## src/rtl/mult_unit_pkg.sv

```systemverilog
// Shared multiply definitions: FSM states, iteration count, and the func codes
// that the decode stage maps onto i_signed.
package mult_unit_pkg;

  typedef enum logic [1:0] {
    S_IDLE = 2'd0,
    S_CALC = 2'd1,
    S_DONE = 2'd2
  } mult_state_e;

  localparam int unsigned MULT_CYCLES = 32;

  localparam logic [5:0] FUNC_MULT  = 6'h18;
  localparam logic [5:0] FUNC_MULTU = 6'h19;
  localparam logic [5:0] FUNC_MADD  = 6'h00;
  localparam logic [5:0] FUNC_MADDU = 6'h01;
  localparam logic [5:0] FUNC_MSUB  = 6'h04;
  localparam logic [5:0] FUNC_MSUBU = 6'h05;

  // Helper for the decode stage: which func codes use two's-complement operands.
  function automatic logic func_is_signed(input logic [5:0] func);
    return (func == FUNC_MULT) || (func == FUNC_MADD) || (func == FUNC_MSUB);
  endfunction

  function automatic logic func_is_unsigned(input logic [5:0] func);
    return (func == FUNC_MULTU) || (func == FUNC_MADDU) || (func == FUNC_MSUBU);
  endfunction

  // Operand magnitude; 0x80000000 maps to 2^31 as an unsigned 32-bit value.
  function automatic logic [31:0] mag32(input logic [31:0] v, input logic is_signed);
    return (is_signed && v[31]) ? (~v + 32'd1) : v;
  endfunction

endpackage

```

## src/rtl/mult_unit.sv

```systemverilog
// Iterative 32x32 -> 64 radix-2 shift-add multiplier with fixed 32-cycle latency,
// cancel/flush support and back-to-back issue from the DONE state.
module mult_unit
  import mult_unit_pkg::*;
(
  input  logic        i_clk,
  input  logic        i_rst,
  input  logic        i_start,
  input  logic        i_signed,
  input  logic [31:0] i_op_a,
  input  logic [31:0] i_op_b,
  input  logic        i_cancel,
  output logic        o_busy,
  output logic        o_done,
  output logic [31:0] o_result_hi,
  output logic [31:0] o_result_lo
);

  mult_state_e state_q;
  logic [5:0]  cnt_q;
  logic [63:0] acc_q;
  logic [63:0] mcand_q;
  logic [31:0] mplier_q;
  logic        sign_q;
  logic        busy_q;
  logic        done_q;
  logic [63:0] result_q;

  logic [31:0] mag_a_d;
  logic [31:0] mag_b_d;
  logic        sign_d;
  logic [63:0] acc_d;
  logic [63:0] prod_d;
  logic        last_iter;

  assign mag_a_d   = mag32(i_op_a, i_signed);
  assign mag_b_d   = mag32(i_op_b, i_signed);
  assign sign_d    = i_signed & (i_op_a[31] ^ i_op_b[31]);
  assign acc_d     = acc_q + (mplier_q[0] ? mcand_q : '0);
  assign prod_d    = sign_q ? (~acc_d + 64'd1) : acc_d;
  assign last_iter = (cnt_q == 6'(MULT_CYCLES - 1));

  always_ff @(posedge i_clk) begin
    if (i_rst) begin
      state_q  <= S_IDLE;
      cnt_q    <= '0;
      acc_q    <= '0;
      mcand_q  <= '0;
      mplier_q <= '0;
      sign_q   <= 1'b0;
      busy_q   <= 1'b0;
      done_q   <= 1'b0;
      result_q <= '0;
    end else begin
      case (state_q)
        S_CALC: begin
          if (i_cancel) begin
            state_q <= S_IDLE;
            busy_q  <= 1'b0;
          end else begin
            acc_q    <= acc_d;
            mcand_q  <= mcand_q << 1;
            mplier_q <= mplier_q >> 1;
            cnt_q    <= cnt_q + 6'd1;
            if (last_iter) begin
              result_q <= prod_d;
              cnt_q    <= '0;
              state_q  <= S_DONE;
              busy_q   <= 1'b0;
              done_q   <= 1'b1;
            end
          end
        end
        default: begin
          // IDLE and DONE share the accept path, giving back-to-back issue from DONE.
          done_q <= 1'b0;
          busy_q <= 1'b0;
          state_q <= S_IDLE;
          if (i_start && !i_cancel) begin
            state_q  <= S_CALC;
            busy_q   <= 1'b1;
            cnt_q    <= '0;
            acc_q    <= '0;
            mcand_q  <= {32'h0, mag_a_d};
            mplier_q <= mag_b_d;
            sign_q   <= sign_d;
          end
        end
      endcase
    end
  end

  assign o_busy      = busy_q;
  assign o_done      = done_q;
  assign o_result_hi = result_q[63:32];
  assign o_result_lo = result_q[31:0];

endmodule

```

## config.mk

```make
export PLATFORM = ihp-sg13g2
export DESIGN_NAME = mult_unit
export DESIGN_NICKNAME = d
export VERILOG_FILES = /design/src/rtl/mult_unit_pkg.sv /design/src/rtl/mult_unit.sv
export SDC_FILE = /design/constraint.sdc
export NUM_CORES = 1
export LEC_CHECK = 0
export ABC_AREA = 0
export BUFFER_PORTS_ARGS = -buffer_cell sg13g2_buf_2
export CORE_UTILIZATION = 60
export CTS_BUF_LIST = sg13g2_buf_8
export CTS_CLUSTER_SIZE = 6
export DETAILED_ROUTE_END_ITERATION = 10
export PLACE_DENSITY = 0.8
export SYNTH_ARGS = -nofsm -noshare
export SYNTH_HDL_FRONTEND = slang
export SYNTH_SLANG_ARGS = --single-unit
```

## constraint.sdc

```tcl
create_clock -name i_clk -period 8.49 [get_ports i_clk]
set_clock_uncertainty 0.1 [all_clocks]
set_input_delay 1.2735 -clock i_clk [delete_from_list [all_inputs] [get_ports i_clk]]
set_output_delay 1.2735 -clock i_clk [all_outputs]
set_load 0.1 [all_outputs]
```

==> Word level (Yosys, flattened, before mapping) <==
Cells that the tools add are included.
{ "word_totals": {"ff_bits": 235, "elab_cells": 60, "mem_bits_ro": 0, "in_bits": 69, "out_inout_bits": 66, "memories": 0, "latchBits": 0, "ram_bits": 0} }
{ "classes": {"reduce_logical": 10, "div_mod_pow": 0, "n_shift": 0, "addsub": 5, "n_lt_le_gt_ge": 0, "n_eq_ne": 4, "bitwise": 7, "mul": 0, "mux": 25} }
{ "op_table": {"columns": ["cell", "n"], "rows": [
  ["$mux 64", 8],
  ["$mux 32", 5],
  ["$add 32x1->32 const B", 2],
  ["$add 64x1->64 const B", 1],
  ["$add 64x64->64", 1],
  ["$not 32->32", 2],
  ["$not 64->64", 1],
  ["$mux 6", 4],
  ["$add 6x1->6 const B", 1],
  ["$eq 6x5->1 const B", 1],
  ["$mux 2", 3],
  ["$reduce_and 2->1", 3],
  ["$mux 1", 5],
  ["$logic_and 1x1->1", 3],
  ["$ne 3x3->1 const B", 1],
  ["$reduce_and 3->1", 1],
  ["$eq 2x1->1 const B", 1],
  ["$ne 2x2->1 const B", 1],
  ["$not 1->1", 2],
  ["$reduce_bool 2->1", 1],
  ["$reduce_or 2->1", 1],
  ["$and 1x1->1", 1],
  ["$logic_not 1->1", 1],
  ["$xor 1x1->1", 1]
]} }

==> Longest topological paths before layout <==
Gate-level depths: netlist of run 1.
{ "depth": {"word_depth": 5, "depth_mapped": 25, "ltp_nobuf": 16} }

==> Least setup slack after synthesis of run 1 <==
No wires, ideal clock.
{ "synth_path": {"kind": "input-to-reg", "startpoint": "input port i_op_a[0]", "endpoint": "register mcand_q[30]", "arrival_ns": 3.722, "setup_slack_ns": 4.546, "stages": 21, "path_cell_list": "or4_1 -> buf_1 -> nor4_1 -> nand3b_1 -> buf_1 -> nor4_1 -> and3_1 -> nand2b_1 -> or4_1 -> buf_1 -> or3_1 -> buf_1 -> or3_1 -> buf_1 -> nor4_1 -> nand2b_1 -> and2_1 -> xnor2_1 -> o21ai_1 -> a21oi_1 -> nor2_1"} }
{ "synth_between": {"elab_chain_len": 5} }
{ "synth_lines": {"columns": ["item", "line_no", "text"], "rows": [
  ["start, declared", "mult_unit.sv:10", "input logic [31:0] i_op_a,"],
  ["$not 32->32", "mult_unit_pkg.sv:31", "return (is_signed && v[31]) ? (~v + 32'd1) : v;"],
  ["$add 32x1->32", "mult_unit_pkg.sv:31", null],
  ["$mux 32", "mult_unit_pkg.sv:31", null],
  ["$mux 64", "mult_unit.sv:79", "if (i_start && !i_cancel) begin"],
  ["$mux 64", "mult_unit.sv:55", "case (state_q)"],
  ["end signal, assigned", "mult_unit.sv:62", "mcand_q <= mcand_q << 1;"],
  ["end signal, assigned", "mult_unit.sv:84", "mcand_q <= {32'h0, mag_a_d};"],
  ["end, declared", "mult_unit.sv:22", "logic [63:0] mcand_q;"]
]} }
No other way between the ends. The select of a mux whose other input is x is not followed.
A chain may end at the register's enable or synchronous reset.

==> Worst setup path in the final report of run 1 <==
{ "layout_path": {"startpoint": "register mplier_q[0]", "endpoint": "register result_q[63]"} }
{ "layout_between": {"elab_chain_len": 5} }
{ "layout_lines": {"columns": ["item", "line_no", "text"], "rows": [
  ["start, declared", "mult_unit.sv:23", "logic [31:0] mplier_q;"],
  ["start signal, assigned", "mult_unit.sv:63", "mplier_q <= mplier_q >> 1;"],
  ["start signal, assigned", "mult_unit.sv:85", "mplier_q <= mag_b_d;"],
  ["$mux 64 *", "mult_unit.sv:39", "assign acc_d = acc_q + (mplier_q[0] ? mcand_q : '0);"],
  ["$add 64x64->64 *", "mult_unit.sv:39", null],
  ["$not 64->64", "mult_unit.sv:40", "assign prod_d = sign_q ? (~acc_d + 64'd1) : acc_d;"],
  ["$add 64x1->64", "mult_unit.sv:40", null],
  ["$mux 64 *", "mult_unit.sv:40", null],
  ["end signal, assigned", "mult_unit.sv:66", "result_q <= prod_d;"],
  ["end, declared", "mult_unit.sv:27", "logic [63:0] result_q;"]
]} }
Mark *: on every way between the ends. The rest lies on a longest branch, timed or not.

==> results.toml, run 1 <==
[grt]
grt_pass1_wl_microns = 125000
grt_usage_pct = 12.6
grt_pass1_vias = 19593
grt_max_degree = 9
antenna_found_initial = 0
grt_overflow = 0

[synth]
synth.area.top_cells = "dfrbpq_1 (31%), nand2_1 (8.8%), o21ai_1 (8.0%)"
yosys.area.top_type = "dfrbpq_1"
yosysTopAreaCellShare_pct = 31.4
ys_ff_latch = 234
synth_area_sq_um = 36500
synth_cell_types = 36
yosysSeqAreaShare_pct = 31.4
syn_avg_cell_area_sq_um = 12.5
synth_cells = 2929
yosysWarnings = 1

[power_and_ir_drop]
pwr-share-seq_pct = 61.8
power_density_nw_per_um2 = 62.6
pwr-share-comb_pct = 8.4
switchingPower_w = 0.000463
cellInternalPower_w = 0.00201
p_clk_share_pct = 29.8
leakage_nw = 1410
peakVddDrop_mv = 2.40
swShare_pct = 18.7

[floorplanning]
tapCellCount = 0
ios = 135
die_y_microns = 282
die_area_sq_um = 79300
rows = 64
dieWidth_microns = 282
start_util_pct = 61.2
core-area_sq_um = 59600

[detailed_routing]
final_antenna_net_count = 0
wl_metal3_microns = 34800
via_per_inst = 6.44
routed_wl_microns = 79000
metal4_wirelength_microns = 5380
drt_iter0_drc = 1575
drt-wirelength-per-cell_microns = 24.4
drc_errors = 0
vias = 20874
wl_metal2_microns = 38800
drt_first_pass_iters = 5

[clock_network]
clkTransAtPathRegs_ns = 0.03
root_buffer = "buf_8"
clkLatencyLatePin_ns = 0.29
htree_levels = 3
clockBufferDepth = 3
cts_resized = 0
cts_made_buffers = 48
clkSinkCount = 234
hold_buffers = 0
postCtsSetupBuffers = 0
cts_tree = "built"

[outcome]
status = "completed"

[timing]
worst-slew-pin-transition_ns = 0.594
rsz0062_at_grt = "no"
period_share_pct = 57.3
finalHoldViolCount = 0
fmax_mhz = 205
final.min_clock_period_ns = 4.87
slew_violations = 0
holdWs_ns = 0.181
relSlewSlack_pct = 76.3
drv_fanout = 0
finalSetupTns_ns = 0
finalSetupViolCount = 0

[worst_setup_path]
crit_type = "reg -> reg"
required_ns = 8.54
cp_num_buf_inv = 7
crit_path_frequent_cell = "buf_1"
crit_chain = "buf_1 -> buf_1 -> buf_1 -> buf_1 -> buf_1 -> buf_1 -> buf_1 -> nand2_1 -> xor2_1 -> nor4_1 -> a21o_1 -> a221oi_1 -> o21ai_1 -> a221oi_1 -> xnor2_1 -> nand4_1 -> or4_1 -> or4_1 -> o21ai_1 -> xor2_1 -> a21oi_1"
cp.arrival_ns = 4.92
crit_family = "compound AO/OA/AOI/OAI gates"
cp-start-kind = "register"
endpoint_kind = "register"
slowest_delay_ns = 0.48
cp_max_fo = 8
slowest_stage = "a221oi_1"

[job]
drv_cap = 0

[cells_and_area]
antenna_cells = 0
fillers = 3196
syn2layout_area_growth_pct = 8.25
seq_area_sq_um = 11500
num-nets-final = 3309
layout_commonest_cell = "nand2_1"
mostFrequentLayoutCells = "nand2_1 (443), o21ai_1 (321), buf_1 (261)"
multi_input_area_sq_um = 21400
drive_above_1_share_pct = 5.84

[placement]
dpl.hpwl_microns = 63000
gp_congestion = 0.544
io_buffer_count = 134

[min_path]
min_path_type = "reg -> reg"
## cell families (layout without fill, tap and decap cells)
group	count (synthesis)	count (layout)	synth area share, %
flip-flops	234	234	31.4
AND/OR/NAND/NOR	1212	1212	28.2
AO/OA/AOI/OAI	728	728	19.8
multiplexers	10	10	0.498
other	1	234	0.0199
buffers and inverters	490	567	9.92
XOR/XNOR	254	254	10.1
## synth_stat cells
library cell / n
or4_1: 11
dfrbpq_1: 234
a221oi_1: 37
nand3_1: 90
nor4_1: 27
a22oi_1: 153
buf_8: 3
and2_2: 1
nand2_2: 1
or2_1: 47
nor2b_1: 82
a21o_1: 41
nand2_1: 443
nor3_1: 68
nand4_1: 37
nand3b_1: 13
and4_1: 14
buf_2: 36
and2_1: 70
nor2_1: 226
tiehi: 1
xnor2_1: 145
or3_1: 19
xor2_1: 109
buf_16: 2
buf_4: 13
a21oi_1: 176
o21ai_1: 321
nor4_2: 2
buf_1: 313
nor2_2: 1
nor3_2: 1
and3_1: 25
mux2_1: 10
nand2b_1: 34
inv_1: 123
## per-stage QoR
stage               power (W)  setup slack (ns)  std cells  util, %  area, sq um
finish                0.00247              3.62       3239     66.3        39500
global route          0.00254              3.26       3239     66.3        39500
detailed placement    0.00174              3.76       3190     64.3        38300
floorplan             0.00169              4.55       3162        -        38200
global placement      0.00174              4.01       3190     64.3        38300
CTS                   0.00247              3.72       3239     66.3        39500
## per-layer routing
layer   track usage (%)  vias up  share of wire, %
Metal3             19.6     1008                44
Metal2             31.8     9490                49
Metal4            0.167       14               6.8
Metal1                -    10362                 -
Metal5                0        -             0.084
## power by group through the flow
stage	Combinational (W)	Clock, W	Sequential (W)
after global routing	0.000230	0.000785	0.00153
final	0.000208	0.000736	0.00153
after floorplan	0.000156	0	0.00153
after CTS	0.000203	0.000740	0.00153
after global placement	0.000195	0	0.00154
after detailed placement	0.000202	0	0.00154
## sequential cells by signal (all words and copies together) (netlist names)
name	count
mcand_q	64
cnt_q	6
acc_q	64
o_done	1
sign_q	1
state_q	2
mplier_q	32
result_q	64
## area by class of cell
class                      count  area share, %
clock buffer                  49           2.93
sequential                   234           29.0
inverter                     123           1.70
timing repair buffer         395           7.88
multi-input combinational   2204           54.2
tie                          234           4.30
## path summary, 6_finish.rpt
path,from,endpoint,slack (ns),cells after the start
max,mplier_q[0],result_q[63],3.62,21
min,cnt_q[5],cnt_q[5],0.18,2
max reg2reg,mplier_q[0],result_q[63],3.62,21
min reg2reg,cnt_q[5],cnt_q[5],0.18,2
## worst register-to-register path, stage delays in order, from the launching register on
cell	delay (ns)
dfrbpq_1	0.19
buf_1	0.16
buf_1	0.21
buf_1	0.20
buf_1	0.17
buf_1	0.21
buf_1	0.18
buf_1	0.16
nand2_1	0.08
xor2_1	0.13
nor4_1	0.07
a21o_1	0.17
a221oi_1	0.48
o21ai_1	0.32
a221oi_1	0.48
xnor2_1	0.38
nand4_1	0.22
or4_1	0.24
or4_1	0.24
o21ai_1	0.15
xor2_1	0.14
a21oi_1	0.08
(Power assumes the default switching activity.)
==> run 2: changes to the inputs <==
clock period = 4.7 ns   (was 8.49 ns; I/O delays follow)
==> run 2 against run 1 <==
  * Design area about the same
  * Sequential power up 80%
  * Fmax up 15%
  * Via count down 0.87%
  * Critical endpoint is now result_q[57]
==> results.toml, run 2 (synthesis results as in run 1) <==
[timing]
finalHoldViolCount = 0
fmax_mhz = 236
final.min_clock_period_ns = 4.23
period_share_pct = 90.1
finalSetupTns_ns = 0
drv_fanout = 0
rsz0062_at_grt = "no"
finalSetupViolCount = 0
slew_violations = 0
relSlewSlack_pct = 74.4
worst-slew-pin-transition_ns = 0.642

[clock_network]
clkLatencyLatePin_ns = 0.29
clkTransAtPathRegs_ns = 0.03
clkSinkCount = 234
cts_made_buffers = 48
cts_tree = "built"
root_buffer = "buf_8"
cts_resized = 0
postCtsSetupBuffers = 0
htree_levels = 3
clockBufferDepth = 3
hold_buffers = 0

[placement]
gp_congestion = 0.540
io_buffer_count = 134
placed_area_sq_um = 38300
dpl.hpwl_microns = 62500

[worst_setup_path]
endpoint_kind = "register"
cp_max_fo = 8
cp.arrival_ns = 4.28
crit_type = "reg -> reg"
cp-start-kind = "register"
required_ns = 4.75

[cells_and_area]
mostFrequentLayoutCells = "nand2_1 (443), o21ai_1 (321), buf_1 (259)"
num-nets-final = 3309
largestRegisters = "acc_q x64, mcand_q x64, result_q x64"
antenna_cells = 0
syn2layout_area_growth_pct = 8.30
fin_util_pct = 66.3
layout_commonest_cell = "nand2_1"
stdcell_area_sq_um = 39500
drive_above_1_share_pct = 5.90

[power_and_ir_drop]
swShare_pct = 18.6
switchingPower_w = 0.000828
cellInternalPower_w = 0.00363
pwr-share-seq_pct = 62.0
peakVddDrop_mv = 4.26
p_clk_share_pct = 29.7
leakage_nw = 1400
power_density_nw_per_um2 = 113
total_power_w = 0.00446
pwr-share-comb_pct = 8.3

[floorplanning]
core-area_sq_um = 59600
die_y_microns = 282
tapCellCount = 0
start_util_pct = 61.2
rows = 64
die_area_sq_um = 79300
dieWidth_microns = 282
ios = 135

[detailed_routing]
routed_wl_microns = 77800
final_antenna_net_count = 0
vias = 20692
drt_first_pass_iters = 5
drt-wirelength-per-cell_microns = 24.0
drc_errors = 0
drt_iter0_drc = 1684
via_per_inst = 6.39

[job]
drv_cap = 0

[grt]
grt_max_degree = 9
grt_overflow = 0
antenna_found_initial = 0
grt_usage_pct = 12.4
grt_pass1_vias = 19574
grt_pass1_wl_microns = 123000

[min_path]
min_path_type = "reg -> reg"

[outcome]
status = "completed"
## run 2: changes by cell type in the layout (fill, tap and decap cells not counted)
cell / before / now
buf_1: 261 / 259
buf_8: 49 / 50
buf_2: 134 / 135
## run 2: critical path, cell delays in order (launching register included)
cell and delay [ns]:
dfrbpq_1 0.27, a22oi_1 0.16, o21ai_1 0.31, a21o_1 0.25
nand4_1 0.10, buf_1 0.15, and2_1 0.13, o21ai_1 0.38
a21oi_1 0.35, o21ai_1 0.18, xnor2_1 0.23, nand3_1 0.18
nor4_1 0.23, nand4_1 0.31, buf_1 0.20, or2_1 0.18
o21ai_1 0.14, mux2_1 0.18, a21oi_1 0.08
## run 2: cell type report
| type | instances | area, sq um |
|---|---|---|
| repair buffers | 395 | 3130 |
| inverters | 123 | 670 |
| multi-input cells | 2204 | 21400 |
| tie cells | 234 | 1700 |
| clock buffers | 49 | 1160 |
| flip-flops and latches | 234 | 11500 |
| fillers | 3197 | 20100 |
## run 2: final timing paths
kind / slack (ns) / cells after the start / to / from
worst max-delay path: 0.47 / 18 / result_q[57] / acc_q[1]
worst min-delay path: 0.18 / 2 / cnt_q[5] / cnt_q[5]
worst max register to register: 0.47 / 18 / result_q[57] / acc_q[1]
worst min register to register: 0.18 / 2 / cnt_q[5] / cnt_q[5]
## run 2: layer usage
| layer | track usage, % | wire (microns) | vias to the layer above |
|---|---|---|---|
| Metal1 | - | - | 10357 |
| Metal2 | 31.3 | 38900 | 9410 |
| Metal3 | 19.3 | 33700 | 909 |
| Metal4 | 0.507 | 5120 | 16 |
| Metal5 | 0 | 73 | - |
## run 2: power groups by stage
stage	Combinational [W]	Clock (W)	Sequential, W
after floorplan	0.000281	0	0.00277
after global placement	0.000349	0	0.00279
after detailed placement	0.000360	0	0.00279
after CTS	0.000361	0.00134	0.00276
after global routing	0.000411	0.00141	0.00276
final	0.000370	0.00132	0.00276
## run 2: stage by stage
| stage | setup WS [ns] | hold slack (ns) | cells |
|---|---|---|---|
| detailed placement | 0.460 | 0.167 | 3189 |
| floorplan | 1.32 | 0.155 | 3162 |
| global route | 0.104 | 0.198 | 3239 |
| finish | 0.465 | 0.180 | 3239 |
| CTS | 0.436 | 0.176 | 3238 |
| global placement | 0.634 | 0.165 | 3189 |
==> run 3: changes to the inputs <==
clock period = 5.26 ns   (was 4.7 ns; I/O delays follow)
==> run 3 against run 2 <==
  * Cell count unchanged
  * Non-clock buffer count unchanged
  * Utilization about the same
  * Sequential cell count unchanged
  * Highest routed layer unchanged
==> results.toml, run 3 (synthesis results as in run 1) <==
[worst_setup_path]
cp-start-kind = "register"
slowest_delay_ns = 0.40
slowest_stage = "o21ai_1"
crit_chain = "buf_1 -> nor2_1 -> o21ai_1 -> a21o_1 -> nand4_1 -> and2_1 -> o21ai_1 -> a21oi_1 -> o21ai_1 -> xnor2_1 -> nand3_1 -> nor4_1 -> nand4_1 -> buf_1 -> or2_1 -> o21ai_1 -> mux2_1 -> a21oi_1"
cp_max_fo = 8
endpoint_kind = "register"
r2r-start = "mcand_q[1]"
crit_type = "reg -> reg"
required_ns = 5.31
crit_path_frequent_cell = "o21ai_1"
cp-startpoint = "mcand_q[1]"
cp.arrival_ns = 4.53

[timing]
finalSetupViolCount = 0
finalHoldViolCount = 0
fmax_mhz = 223
drv_fanout = 0
period_share_pct = 85.2
rsz0062_at_grt = "no"
final.min_clock_period_ns = 4.48
worst-slew-pin-transition_ns = 0.636
finalSetupTns_ns = 0
relSlewSlack_pct = 74.6
holdWs_ns = 0.183
slew_violations = 0
setup_ws_ns = 0.777

[cells_and_area]
seq_area_sq_um = 11500
syn2layout_area_growth_pct = 8.25
stdcell_area_sq_um = 39500
antenna_cells = 0
fillers = 3182
num-nets-final = 3309
largestRegisters = "acc_q x64, mcand_q x64, result_q x64"
multi_input_area_sq_um = 21400
drive_above_1_share_pct = 5.84
layout_commonest_cell = "nand2_1"
mostFrequentLayoutCells = "nand2_1 (443), o21ai_1 (321), buf_1 (261)"

[floorplanning]
ios = 135
dieWidth_microns = 282
die_area_sq_um = 79300
start_util_pct = 61.2
tapCellCount = 0
rows = 64
die_y_microns = 282
core-area_sq_um = 59600

[placement]
placed_area_sq_um = 38300
gp_congestion = 0.545
io_buffer_count = 134
dpl.hpwl_microns = 63000
pre_cts_ws_ns = 0.862

[clock_network]
cts_resized = 0
clkSinkCount = 234
clkLatencyLatePin_ns = 0.29
htree_levels = 3
clkTransAtPathRegs_ns = 0.03
clockBufferDepth = 3
cts_tree = "built"
cts_made_buffers = 48
postCtsSetupBuffers = 0
root_buffer = "buf_8"
hold_buffers = 0

[power_and_ir_drop]
p_clk_share_pct = 29.8
cellInternalPower_w = 0.00324
pwr-share-comb_pct = 8.3
pwr-share-seq_pct = 61.8
leakage_nw = 1410
swShare_pct = 18.7
peakVddDrop_mv = 3.61
power_density_nw_per_um2 = 101
total_power_w = 0.00399
switchingPower_w = 0.000745

[grt]
grt_overflow = 0
grt_usage_pct = 12.6
grt_pass1_vias = 19698
antenna_found_initial = 0
grt_max_degree = 9
grt_pass1_wl_microns = 124000

[outcome]
status = "completed"

[detailed_routing]
drc_errors = 0
drt_iter0_drc = 1562
vias = 20654
drt-wirelength-per-cell_microns = 24.1
drt_first_pass_iters = 5
routed_wl_microns = 78000
final_antenna_net_count = 0
via_per_inst = 6.38

[min_path]
min_path_type = "reg -> reg"
min-delay-start = "cnt_q[5]"

[job]
drv_cap = 0
-- run 3: cell count changes in the layout (fill, tap and decap cells not counted) --
| cell | previous run | this run |
|---|---|---|
| buf_1 | 259 | 261 |
| buf_2 | 135 | 134 |
| buf_8 | 50 | 49 |
-- run 3: area by class of cell --
type | count | area share [%]
sequential | 234 | 29.0
timing repair buffer | 395 | 7.88
clock buffer | 49 | 2.93
tie | 234 | 4.30
multi-input combinational | 2204 | 54.2
inverter | 123 | 1.70
-- run 3: final timing paths --
kind	endpoint	slack (ns)	cells past startpoint
max	result_q[57]	0.78	18
min	cnt_q[5]	0.18	2
min reg2reg	cnt_q[5]	0.18	2
max reg2reg	result_q[57]	0.78	18
-- run 3: power by group through the flow --
stage / Combinational [W] / Clock [W] / Sequential (W)
floorplan: 0.000252 / 0 / 0.00248
global placement: 0.000313 / 0 / 0.00249
detailed placement: 0.000323 / 0 / 0.00249
CTS: 0.000324 / 0.00120 / 0.00247
global route: 0.000369 / 0.00127 / 0.00247
finish: 0.000332 / 0.00119 / 0.00247
-- run 3: routing by layer --
metal   global-route usage (%)  vias up  wire length, microns
Metal1                       -    10352                     -
Metal2                    31.6     9344                 39000
Metal3                    19.2      938                 33600
Metal4                   0.739       20                  5280
Metal5                       0        -                   110
-- run 3: metrics by stage --
step	cells	utilization, %
2_1_floorplan	3162	-
3_3_place_gp	3190	64.3
3_5_place_dp	3190	64.3
4_1_cts	3239	66.3
5_1_grt	3239	66.3
6_report	3239	66.3
-- run 3: worst max-delay path, delay by kind of cell, from the launching register on --
kind / cells / cell delay, ns
DFF: 1 / 0.21
xor gates and xnor gates: 1 / 0.23
muxes: 1 / 0.18
and+or+nand+nor: 7 / 1.55
buffers and inverters: 2 / 0.40
AOI/OAI and AO/OA: 7 / 1.66
